<file path="src/rtl/register_fetch_stage_if.sv">
`default_nettype none
// ============================================================================
// Module      : register_fetch_stage_if
// Description : Decode, write-back and issue bundle of the register fetch stage.
// Revision    : 1.0 - initial release
// ============================================================================
interface register_fetch_stage_if #(
    parameter int XLEN      = 32,
    parameter int UOP_WIDTH = 8
);
    logic                 flush_i;
    logic                 stall_i;

    logic                 decode_valid_i;
    logic                 decode_ready_o;
    logic [4:0]           decode_reg_src_A_i;
    logic [4:0]           decode_reg_src_B_i;
    logic [4:0]           decode_reg_dest_i;
    logic [XLEN-1:0]      decode_immediate_i;
    logic [UOP_WIDTH-1:0] decode_uop_i;

    logic                 writeback_write_i;
    logic [4:0]           writeback_reg_dest_i;
    logic [XLEN-1:0]      writeback_data_i;

    logic                 issue_valid_o;
    logic [4:0]           reg_src_A_o;
    logic [4:0]           reg_src_B_o;
    logic [XLEN-1:0]      operand_A_o;
    logic [XLEN-1:0]      operand_B_o;
    logic [4:0]           reg_dest_o;
    logic [XLEN-1:0]      immediate_o;
    logic [UOP_WIDTH-1:0] uop_o;

    modport master (
        output flush_i, stall_i,
        output decode_valid_i, decode_reg_src_A_i, decode_reg_src_B_i,
        output decode_reg_dest_i, decode_immediate_i, decode_uop_i,
        output writeback_write_i, writeback_reg_dest_i, writeback_data_i,
        input  decode_ready_o,
        input  issue_valid_o, reg_src_A_o, reg_src_B_o, operand_A_o, operand_B_o,
        input  reg_dest_o, immediate_o, uop_o
    );

    modport slave (
        input  flush_i, stall_i,
        input  decode_valid_i, decode_reg_src_A_i, decode_reg_src_B_i,
        input  decode_reg_dest_i, decode_immediate_i, decode_uop_i,
        input  writeback_write_i, writeback_reg_dest_i, writeback_data_i,
        output decode_ready_o,
        output issue_valid_o, reg_src_A_o, reg_src_B_o, operand_A_o, operand_B_o,
        output reg_dest_o, immediate_o, uop_o
    );
endinterface
`default_nettype wire

</file>
<file path="src/rtl/register_fetch_stage.sv">
`default_nettype none
// ============================================================================
// Module      : register_fetch_stage
// Description : 32x XLEN register file plus decode/execute pipeline register.
// Revision    : 1.0 - initial release
// ============================================================================
module register_fetch_stage #(
    parameter int XLEN      = 32,
    parameter int UOP_WIDTH = 8
) (
    input  wire logic             clk_i,
    input  wire logic             rst_i,
    register_fetch_stage_if.slave bus
);

    // Entry 0 is never written, so it stays at its reset value of zero.
    logic [XLEN-1:0]      r_regs [0:31];

    logic                 r_valid;
    logic [4:0]           r_src_a;
    logic [4:0]           r_src_b;
    logic [XLEN-1:0]      r_op_a;
    logic [XLEN-1:0]      r_op_b;
    logic [4:0]           r_dest;
    logic [XLEN-1:0]      r_imm;
    logic [UOP_WIDTH-1:0] r_uop;

    logic                 w_wb_en;
    logic                 w_ready;
    logic                 w_accept;
    logic                 w_drain;
    logic [XLEN-1:0]      w_rd_a;
    logic [XLEN-1:0]      w_rd_b;

    assign w_wb_en  = bus.writeback_write_i && (bus.writeback_reg_dest_i != 5'd0);
    assign w_ready  = !rst_i && (!r_valid || !bus.stall_i);
    assign w_accept = bus.decode_valid_i && w_ready && !bus.flush_i;
    assign w_drain  = r_valid && !bus.stall_i;

    // Same-cycle write-back is forwarded so a read never sees stale data.
    always_comb begin
        w_rd_a = r_regs[bus.decode_reg_src_A_i];
        if (bus.decode_reg_src_A_i == 5'd0)
            w_rd_a = '0;
        else if (w_wb_en && (bus.writeback_reg_dest_i == bus.decode_reg_src_A_i))
            w_rd_a = bus.writeback_data_i;
    end

    always_comb begin
        w_rd_b = r_regs[bus.decode_reg_src_B_i];
        if (bus.decode_reg_src_B_i == 5'd0)
            w_rd_b = '0;
        else if (w_wb_en && (bus.writeback_reg_dest_i == bus.decode_reg_src_B_i))
            w_rd_b = bus.writeback_data_i;
    end

    always_ff @(posedge clk_i or posedge rst_i) begin
        if (rst_i) begin
            for (int i = 0; i < 32; i++)
                r_regs[i] <= '0;
        end else if (w_wb_en) begin
            r_regs[bus.writeback_reg_dest_i] <= bus.writeback_data_i;
        end
    end

    always_ff @(posedge clk_i or posedge rst_i) begin
        if (rst_i) begin
            r_valid <= 1'b0;
            r_src_a <= '0;
            r_src_b <= '0;
            r_op_a  <= '0;
            r_op_b  <= '0;
            r_dest  <= '0;
            r_imm   <= '0;
            r_uop   <= '0;
        end else if (bus.flush_i) begin
            r_valid <= 1'b0;
        end else if (w_accept) begin
            r_valid <= 1'b1;
            r_src_a <= bus.decode_reg_src_A_i;
            r_src_b <= bus.decode_reg_src_B_i;
            r_op_a  <= w_rd_a;
            r_op_b  <= w_rd_b;
            r_dest  <= bus.decode_reg_dest_i;
            r_imm   <= bus.decode_immediate_i;
            r_uop   <= bus.decode_uop_i;
        end else if (w_drain) begin
            r_valid <= 1'b0;
        end else if (r_valid) begin
            // Stalled: keep captured operands coherent with the register file.
            if (w_wb_en && (bus.writeback_reg_dest_i == r_src_a))
                r_op_a <= bus.writeback_data_i;
            if (w_wb_en && (bus.writeback_reg_dest_i == r_src_b))
                r_op_b <= bus.writeback_data_i;
        end
    end

    assign bus.decode_ready_o = w_ready;
    assign bus.issue_valid_o  = r_valid;
    assign bus.reg_src_A_o    = r_src_a;
    assign bus.reg_src_B_o    = r_src_b;
    assign bus.operand_A_o    = r_op_a;
    assign bus.operand_B_o    = r_op_b;
    assign bus.reg_dest_o     = r_dest;
    assign bus.immediate_o    = r_imm;
    assign bus.uop_o          = r_uop;

endmodule
`default_nettype wire

</file>
<file path="src/flat_wrapper.sv">
// flat-port wrapper written by rule: the top's interface ports become plain ports
module register_fetch_stage_flat 
#(
    parameter int XLEN      = 32,
    parameter int UOP_WIDTH = 8
)
  (clk_i, rst_i, bus_flush_i, bus_stall_i, bus_decode_valid_i, bus_decode_reg_src_A_i, bus_decode_reg_src_B_i, bus_decode_reg_dest_i, bus_decode_immediate_i, bus_decode_uop_i, bus_writeback_write_i, bus_writeback_reg_dest_i, bus_writeback_data_i, bus_decode_ready_o, bus_issue_valid_o, bus_reg_src_A_o, bus_reg_src_B_o, bus_operand_A_o, bus_operand_B_o, bus_reg_dest_o, bus_immediate_o, bus_uop_o);
  register_fetch_stage_if #(.XLEN(XLEN), .UOP_WIDTH(UOP_WIDTH)) bus_i ();
  input  wire logic clk_i;
  input  wire logic rst_i;
  input wire logic [$bits(bus_i.flush_i)-1:0] bus_flush_i;
  input wire logic [$bits(bus_i.stall_i)-1:0] bus_stall_i;
  input wire logic [$bits(bus_i.decode_valid_i)-1:0] bus_decode_valid_i;
  input wire logic [$bits(bus_i.decode_reg_src_A_i)-1:0] bus_decode_reg_src_A_i;
  input wire logic [$bits(bus_i.decode_reg_src_B_i)-1:0] bus_decode_reg_src_B_i;
  input wire logic [$bits(bus_i.decode_reg_dest_i)-1:0] bus_decode_reg_dest_i;
  input wire logic [$bits(bus_i.decode_immediate_i)-1:0] bus_decode_immediate_i;
  input wire logic [$bits(bus_i.decode_uop_i)-1:0] bus_decode_uop_i;
  input wire logic [$bits(bus_i.writeback_write_i)-1:0] bus_writeback_write_i;
  input wire logic [$bits(bus_i.writeback_reg_dest_i)-1:0] bus_writeback_reg_dest_i;
  input wire logic [$bits(bus_i.writeback_data_i)-1:0] bus_writeback_data_i;
  output wire logic [$bits(bus_i.decode_ready_o)-1:0] bus_decode_ready_o;
  output wire logic [$bits(bus_i.issue_valid_o)-1:0] bus_issue_valid_o;
  output wire logic [$bits(bus_i.reg_src_A_o)-1:0] bus_reg_src_A_o;
  output wire logic [$bits(bus_i.reg_src_B_o)-1:0] bus_reg_src_B_o;
  output wire logic [$bits(bus_i.operand_A_o)-1:0] bus_operand_A_o;
  output wire logic [$bits(bus_i.operand_B_o)-1:0] bus_operand_B_o;
  output wire logic [$bits(bus_i.reg_dest_o)-1:0] bus_reg_dest_o;
  output wire logic [$bits(bus_i.immediate_o)-1:0] bus_immediate_o;
  output wire logic [$bits(bus_i.uop_o)-1:0] bus_uop_o;
  assign bus_i.flush_i = bus_flush_i;
  assign bus_i.stall_i = bus_stall_i;
  assign bus_i.decode_valid_i = bus_decode_valid_i;
  assign bus_i.decode_reg_src_A_i = bus_decode_reg_src_A_i;
  assign bus_i.decode_reg_src_B_i = bus_decode_reg_src_B_i;
  assign bus_i.decode_reg_dest_i = bus_decode_reg_dest_i;
  assign bus_i.decode_immediate_i = bus_decode_immediate_i;
  assign bus_i.decode_uop_i = bus_decode_uop_i;
  assign bus_i.writeback_write_i = bus_writeback_write_i;
  assign bus_i.writeback_reg_dest_i = bus_writeback_reg_dest_i;
  assign bus_i.writeback_data_i = bus_writeback_data_i;
  assign bus_decode_ready_o = bus_i.decode_ready_o;
  assign bus_issue_valid_o = bus_i.issue_valid_o;
  assign bus_reg_src_A_o = bus_i.reg_src_A_o;
  assign bus_reg_src_B_o = bus_i.reg_src_B_o;
  assign bus_operand_A_o = bus_i.operand_A_o;
  assign bus_operand_B_o = bus_i.operand_B_o;
  assign bus_reg_dest_o = bus_i.reg_dest_o;
  assign bus_immediate_o = bus_i.immediate_o;
  assign bus_uop_o = bus_i.uop_o;
  register_fetch_stage #(.XLEN(XLEN), .UOP_WIDTH(UOP_WIDTH)) u_core (.clk_i(clk_i), .rst_i(rst_i), .bus(bus_i));
endmodule
</file>
<file path="config.mk">
export PLATFORM = ihp-sg13g2
export DESIGN_NAME = register_fetch_stage_flat
export DESIGN_NICKNAME = d
export VERILOG_FILES = /design/src/rtl/register_fetch_stage_if.sv /design/src/rtl/register_fetch_stage.sv /design/src/flat_wrapper.sv
export SDC_FILE = /design/constraint.sdc
export NUM_CORES = 2
export LEC_CHECK = 0
export BUFFER_PORTS_ARGS = -buffer_cell sg13g2_buf_2
export CORE_MARGIN = 20
export CORE_UTILIZATION = 55
export DETAILED_ROUTE_END_ITERATION = 10
export PLACE_DENSITY_LB_ADDON = 0.08
export SYNTH_ARGS = -nofsm -noshare
export SYNTH_HDL_FRONTEND = slang
export SYNTH_SLANG_ARGS = --single-unit
</file>
<file path="constraint.sdc">
create_clock -name clk_i -period 27.9 [get_ports clk_i]
set_input_delay 2.79 -clock clk_i [delete_from_list [all_inputs] [get_ports clk_i]]
set_output_delay 2.79 -clock clk_i [all_outputs]
set_load 0.05 [all_outputs]
</file>
======== Word-level counts from Yosys, hierarchy flattened ========
Index checks and enable logic that the tools add are counted.
cells by class
  $lt $le $gt $ge ......................... 4
  eq/ne operators ......................... 5
  mux-type cells .......................... 24
  bitwise gates (word level) .............. 4
  reduce and logical (&&, ||, !) cells .... 25
operators by type and width
  cell                  number
  $bwmux W1024          1
  $mux W32              17
  $bmux W32 S5          2
  $demux W32 S5         1
  $eq A5 B5 Y1          4
  $ge A6 B6 Y1 const B  3
  $not A5 Y6            3
  $logic_and A1 B1 Y1   10
  $logic_not A5 Y1      2
  $reduce_and A4 Y1     2
  $lt A6 B1 Y1 const B  1
  $reduce_bool A2 Y1    3
  $reduce_bool A5 Y1    1
  $logic_not A1 Y1      4
  $mux W1               3
  $reduce_bool A3 Y1    1
  $ne A2 B1 Y1 const B  1
  $reduce_and A2 Y1     1
  $logic_or A1 B1 Y1    1
  $not A1 Y1            1
word-level totals
  flip-flop bits (word level) ............. 1144
  input port bits ......................... 98

======== Logic depth before layout (Yosys ltp) ========
  word-level depth ........................ 7
  gate-level depth with buffers ........... 12
  mapped depth without buffers ............ 6

======== Least setup slack after synthesis ========
OpenSTA, ideal clock, no wires.
  path kind ............................... input to output
  start ................................... input bus_stall_i
  end ..................................... output bus_decode_ready_o
  arrival ................................. 3154 ps
  required time ........................... 25110 ps
  slack ................................... 21956 ps
  stages .................................. 1
  path buffers ............................ 0
  cells stage by stage .................... a21oi_1
on the way
  word-level cells in the longest chain between the ends .. 3
RTL lines
  item                 RTL line                    text
  from (decl)          flat_wrapper.sv:12          input wire logic [$bits(bus_i.stall_i)-1:0] bus_stall_i;
  $logic_not A1 Y1     register_fetch_stage.sv:36  assign w_ready = !rst_i && (!r_valid || !bus.stall_i);
  $logic_or A1 B1 Y1   register_fetch_stage.sv:36
  $logic_and A1 B1 Y1  register_fetch_stage.sv:36
  to (decl)            flat_wrapper.sv:22          output wire logic [$bits(bus_i.decode_ready_o)-1:0] bus_decode_ready_o;
Every way passes these cells.

======== Worst setup path in the final report ========
Ends and elaborated chain as after synthesis.

==> results.toml <==
[timing]
fin_skew_ns = 0.01526
timing.fmax_ghz = 0.1685
period_share = 0.2128
slew_headroom = 0.4982
fin_tns_setup_ns = 0
setup_viol = 0
rsz0062_at_grt = "no"
finalHoldViolations = 0
worst_pin_slew_ns = 1.258
drv_fanout = 1
layout_min_cycle_time_ns = 5.936
maxSlewViolCount = 0

[critical_path]
crit_chain = "buf_2 > a21oi_1 > buf_2"
rr_worst_depth = 9
critPathMaxStageDelay_ns = 0.18
worstSetupEndpointType = "output pin"
critPathBufInv = 2
cp.depth = 3
cp_top_family = "buffers and inverters"
cp.arrival_ns = 3.15
crit_required_ns = 25.11
worstSetupPathType = "in2out"
slowest_stage = "buf_2"
critPathMaxFanout = 3
start_kind = "primary input"
cpMostUsedCell = "buf_2"

[synthesis]
synth.largest_area_cell = "dfrbpq_1"
synth_top_area_frac = 0.5043
synth.distinct_cells = 35
ys_seq_elements = 1112
synthMuxAreaShare = 0.3628
synth_xor_area_frac = 0.002687
ys_top_cells_by_area = "dfrbpq_1 (50%), mux2_1 (20%), mux4_1 (16%)"
syn_area_sq_um = 108000
syn_inst = 4181
synth.most_common_cell = "mux2_1"
syn_nets = 4279
ys_dominant_reg_cell = "dfrbpq_1"
yosysWarnings = 1
seq_area_frac_synth = 0.5043
syn_avg_cell_area_sq_um = 25.84
yosys-top-cells-count = "mux2_1 (1,188), dfrbpq_1 (1,112), mux4_1 (463)"
synth_comb_area_leader = "multiplexers"
yosys.area_share.simple = 0.03456
synth_compound_gate_area_share = 0.04036

[placed_design]
port_buffers = 218
gp_congestion = 0.5280
dpl_cell_area_sq_um = 109800
hpwl_microns = 192800

[clocking]
cts_tree = "done"
cts_buffers = 188
cts_sinks = 1112
cts_buffer_depth = 4
hold_buffers = 0
post-cts-setup-buffer-count = 0
postCtsResizedCells = 0
cts-root-buf = "buf_16"
clock_latency_ns = 0.42
path_clk_slew_ns = 0.02
h-tree-depth = 5

[outcome]
status = "finished, violations left"
violations = "fanout limit"

[final_layout]
diodes = 0
stdcell_area_sq_um = 118800
nFillCells = 8853
drive_gt1_frac = 0.08866
syn_to_final_growth_pct = 9.982
nets = 4939

[grt]
antenna_found_initial = 0
overflow = 0
grt_max_degree = 17
grt_use_total = 0.1415
grt_pass1_vias = 40740
grt_pass1_wl_microns = 370200

[worst_hold_path]
min_path_type = "reg2reg"
hold_depth = 2

[route]
drcViolationCount = 0
vias_per_cell = 8.071
first_iter_violations = 2260
wl_per_cell_microns = 54.45
first_pass_iters = 5
drt-total-wl_microns = 264100
ant_nets = 0
dr_total_vias = 39140

[die]
core_sq_um = 194300
dieHeight_microns = 483.2
rows = 116
io_pins = 219
chipWidth_microns = 483.2
taps = 0
initial_core_util = 0.5561
die_area_sq_um = 233500

[run]
maxCapViolations = 0

[power]
irDropWorstVdd_mv = 0.6200
power_density_nw_per_um2 = 41.54
p_leak_uw = 5.672
per-layer routing:
layer   routed length [microns]  up-vias  global-route usage
Metal4                     9697       14            0.006326
Metal3                   123800     1017              0.2395
Metal2                   130500    19640              0.3282
Metal5                      101        -                   0
Metal1                        -    18470                   -
power by group:
group | switching (uW) | internal (uW)
Sequential | 162 | 2570
Clock | 515 | 1040
Combinational | 283 | 368
Total | 959 | 3970
cell families after synthesis:
logic type	count (synthesis)
simple gates	430
flops	1112
xor+xnor	20
buf+inv	550
mux	1651
compound gates	418
worst register-to-register path, delay by kind of cell (launching register included):
family / cells / stage delay, ns
compound gates: 3 / 0.43
buf+inv: 3 / 1.08
flops: 1 / 0.19
simple gates: 3 / 0.77
sequential cells by signal, summed over array words and instances (netlist names):
name,cells
u_core.r_regs,992
u_core.bus.immediate_o,32
u_core.bus.operand_A_o,32
u_core.bus.operand_B_o,32
u_core.bus.uop_o,8
u_core.bus.reg_dest_o,5
u_core.bus.reg_src_A_o,5
u_core.bus.reg_src_B_o,5
u_core.bus.issue_valid_o,1
worst paths after layout:
check,startpoint,to,slack [ns]
min,u_core.bus.operand_A_o[24],u_core.bus.operand_A_o[24],0.28
max in group asynchronous,rst_i,u_core.r_regs[629],22.94
min reg2reg,u_core.bus.operand_A_o[24],u_core.bus.operand_A_o[24],0.28
max,bus_stall_i,bus_decode_ready_o,21.96
max reg2reg,u_core.bus.issue_valid_o,u_core.bus.operand_B_o[15],25.28
min in group asynchronous,rst_i,u_core.r_regs[486],2.69
through the flow:
step           instances  hold WS (ns)  setup WS [ns]    util  power, uW
2_1_floorplan       4181        0.2717          6.292       -       3366
3_3_place_gp        4651        0.2762          21.97  0.5652       3379
3_5_place_dp        4651        0.2782          21.96  0.5652       3383
4_1_cts             4850        0.2850          21.96  0.6116       4920
5_1_grt             4850        0.3028          21.93  0.6116       5052
6_report            4850        0.2843          21.96  0.6116       4936
cell type report:
class	instances	area (sq um)	share of cell area
clock buffer	199	9027	0.07597
inverter	38	210.5	0.001771
multi-input combinational	2519	47590	0.4005
sequential	1112	54480	0.4585
timing repair buffer	982	7523	0.06331
cells in the final DEF, fill, tap and decap left out, types with 37 or more instances in the layout:
| master | count |
|---|---|
| a21oi_1 | 74 |
| a221oi_1 | 51 |
| a22oi_1 | 147 |
| buf_1 | 764 |
| buf_16 | 199 |
| buf_2 | 218 |
| dfrbpq_1 | 1112 |
| mux2_1 | 1188 |
| mux4_1 | 463 |
| nand2_1 | 140 |
| nand2b_1 | 67 |
| nand3_1 | 37 |
| nor2_1 | 44 |
| nor2b_1 | 62 |
| o21ai_1 | 138 |
(Power assumes the default switching activity.)
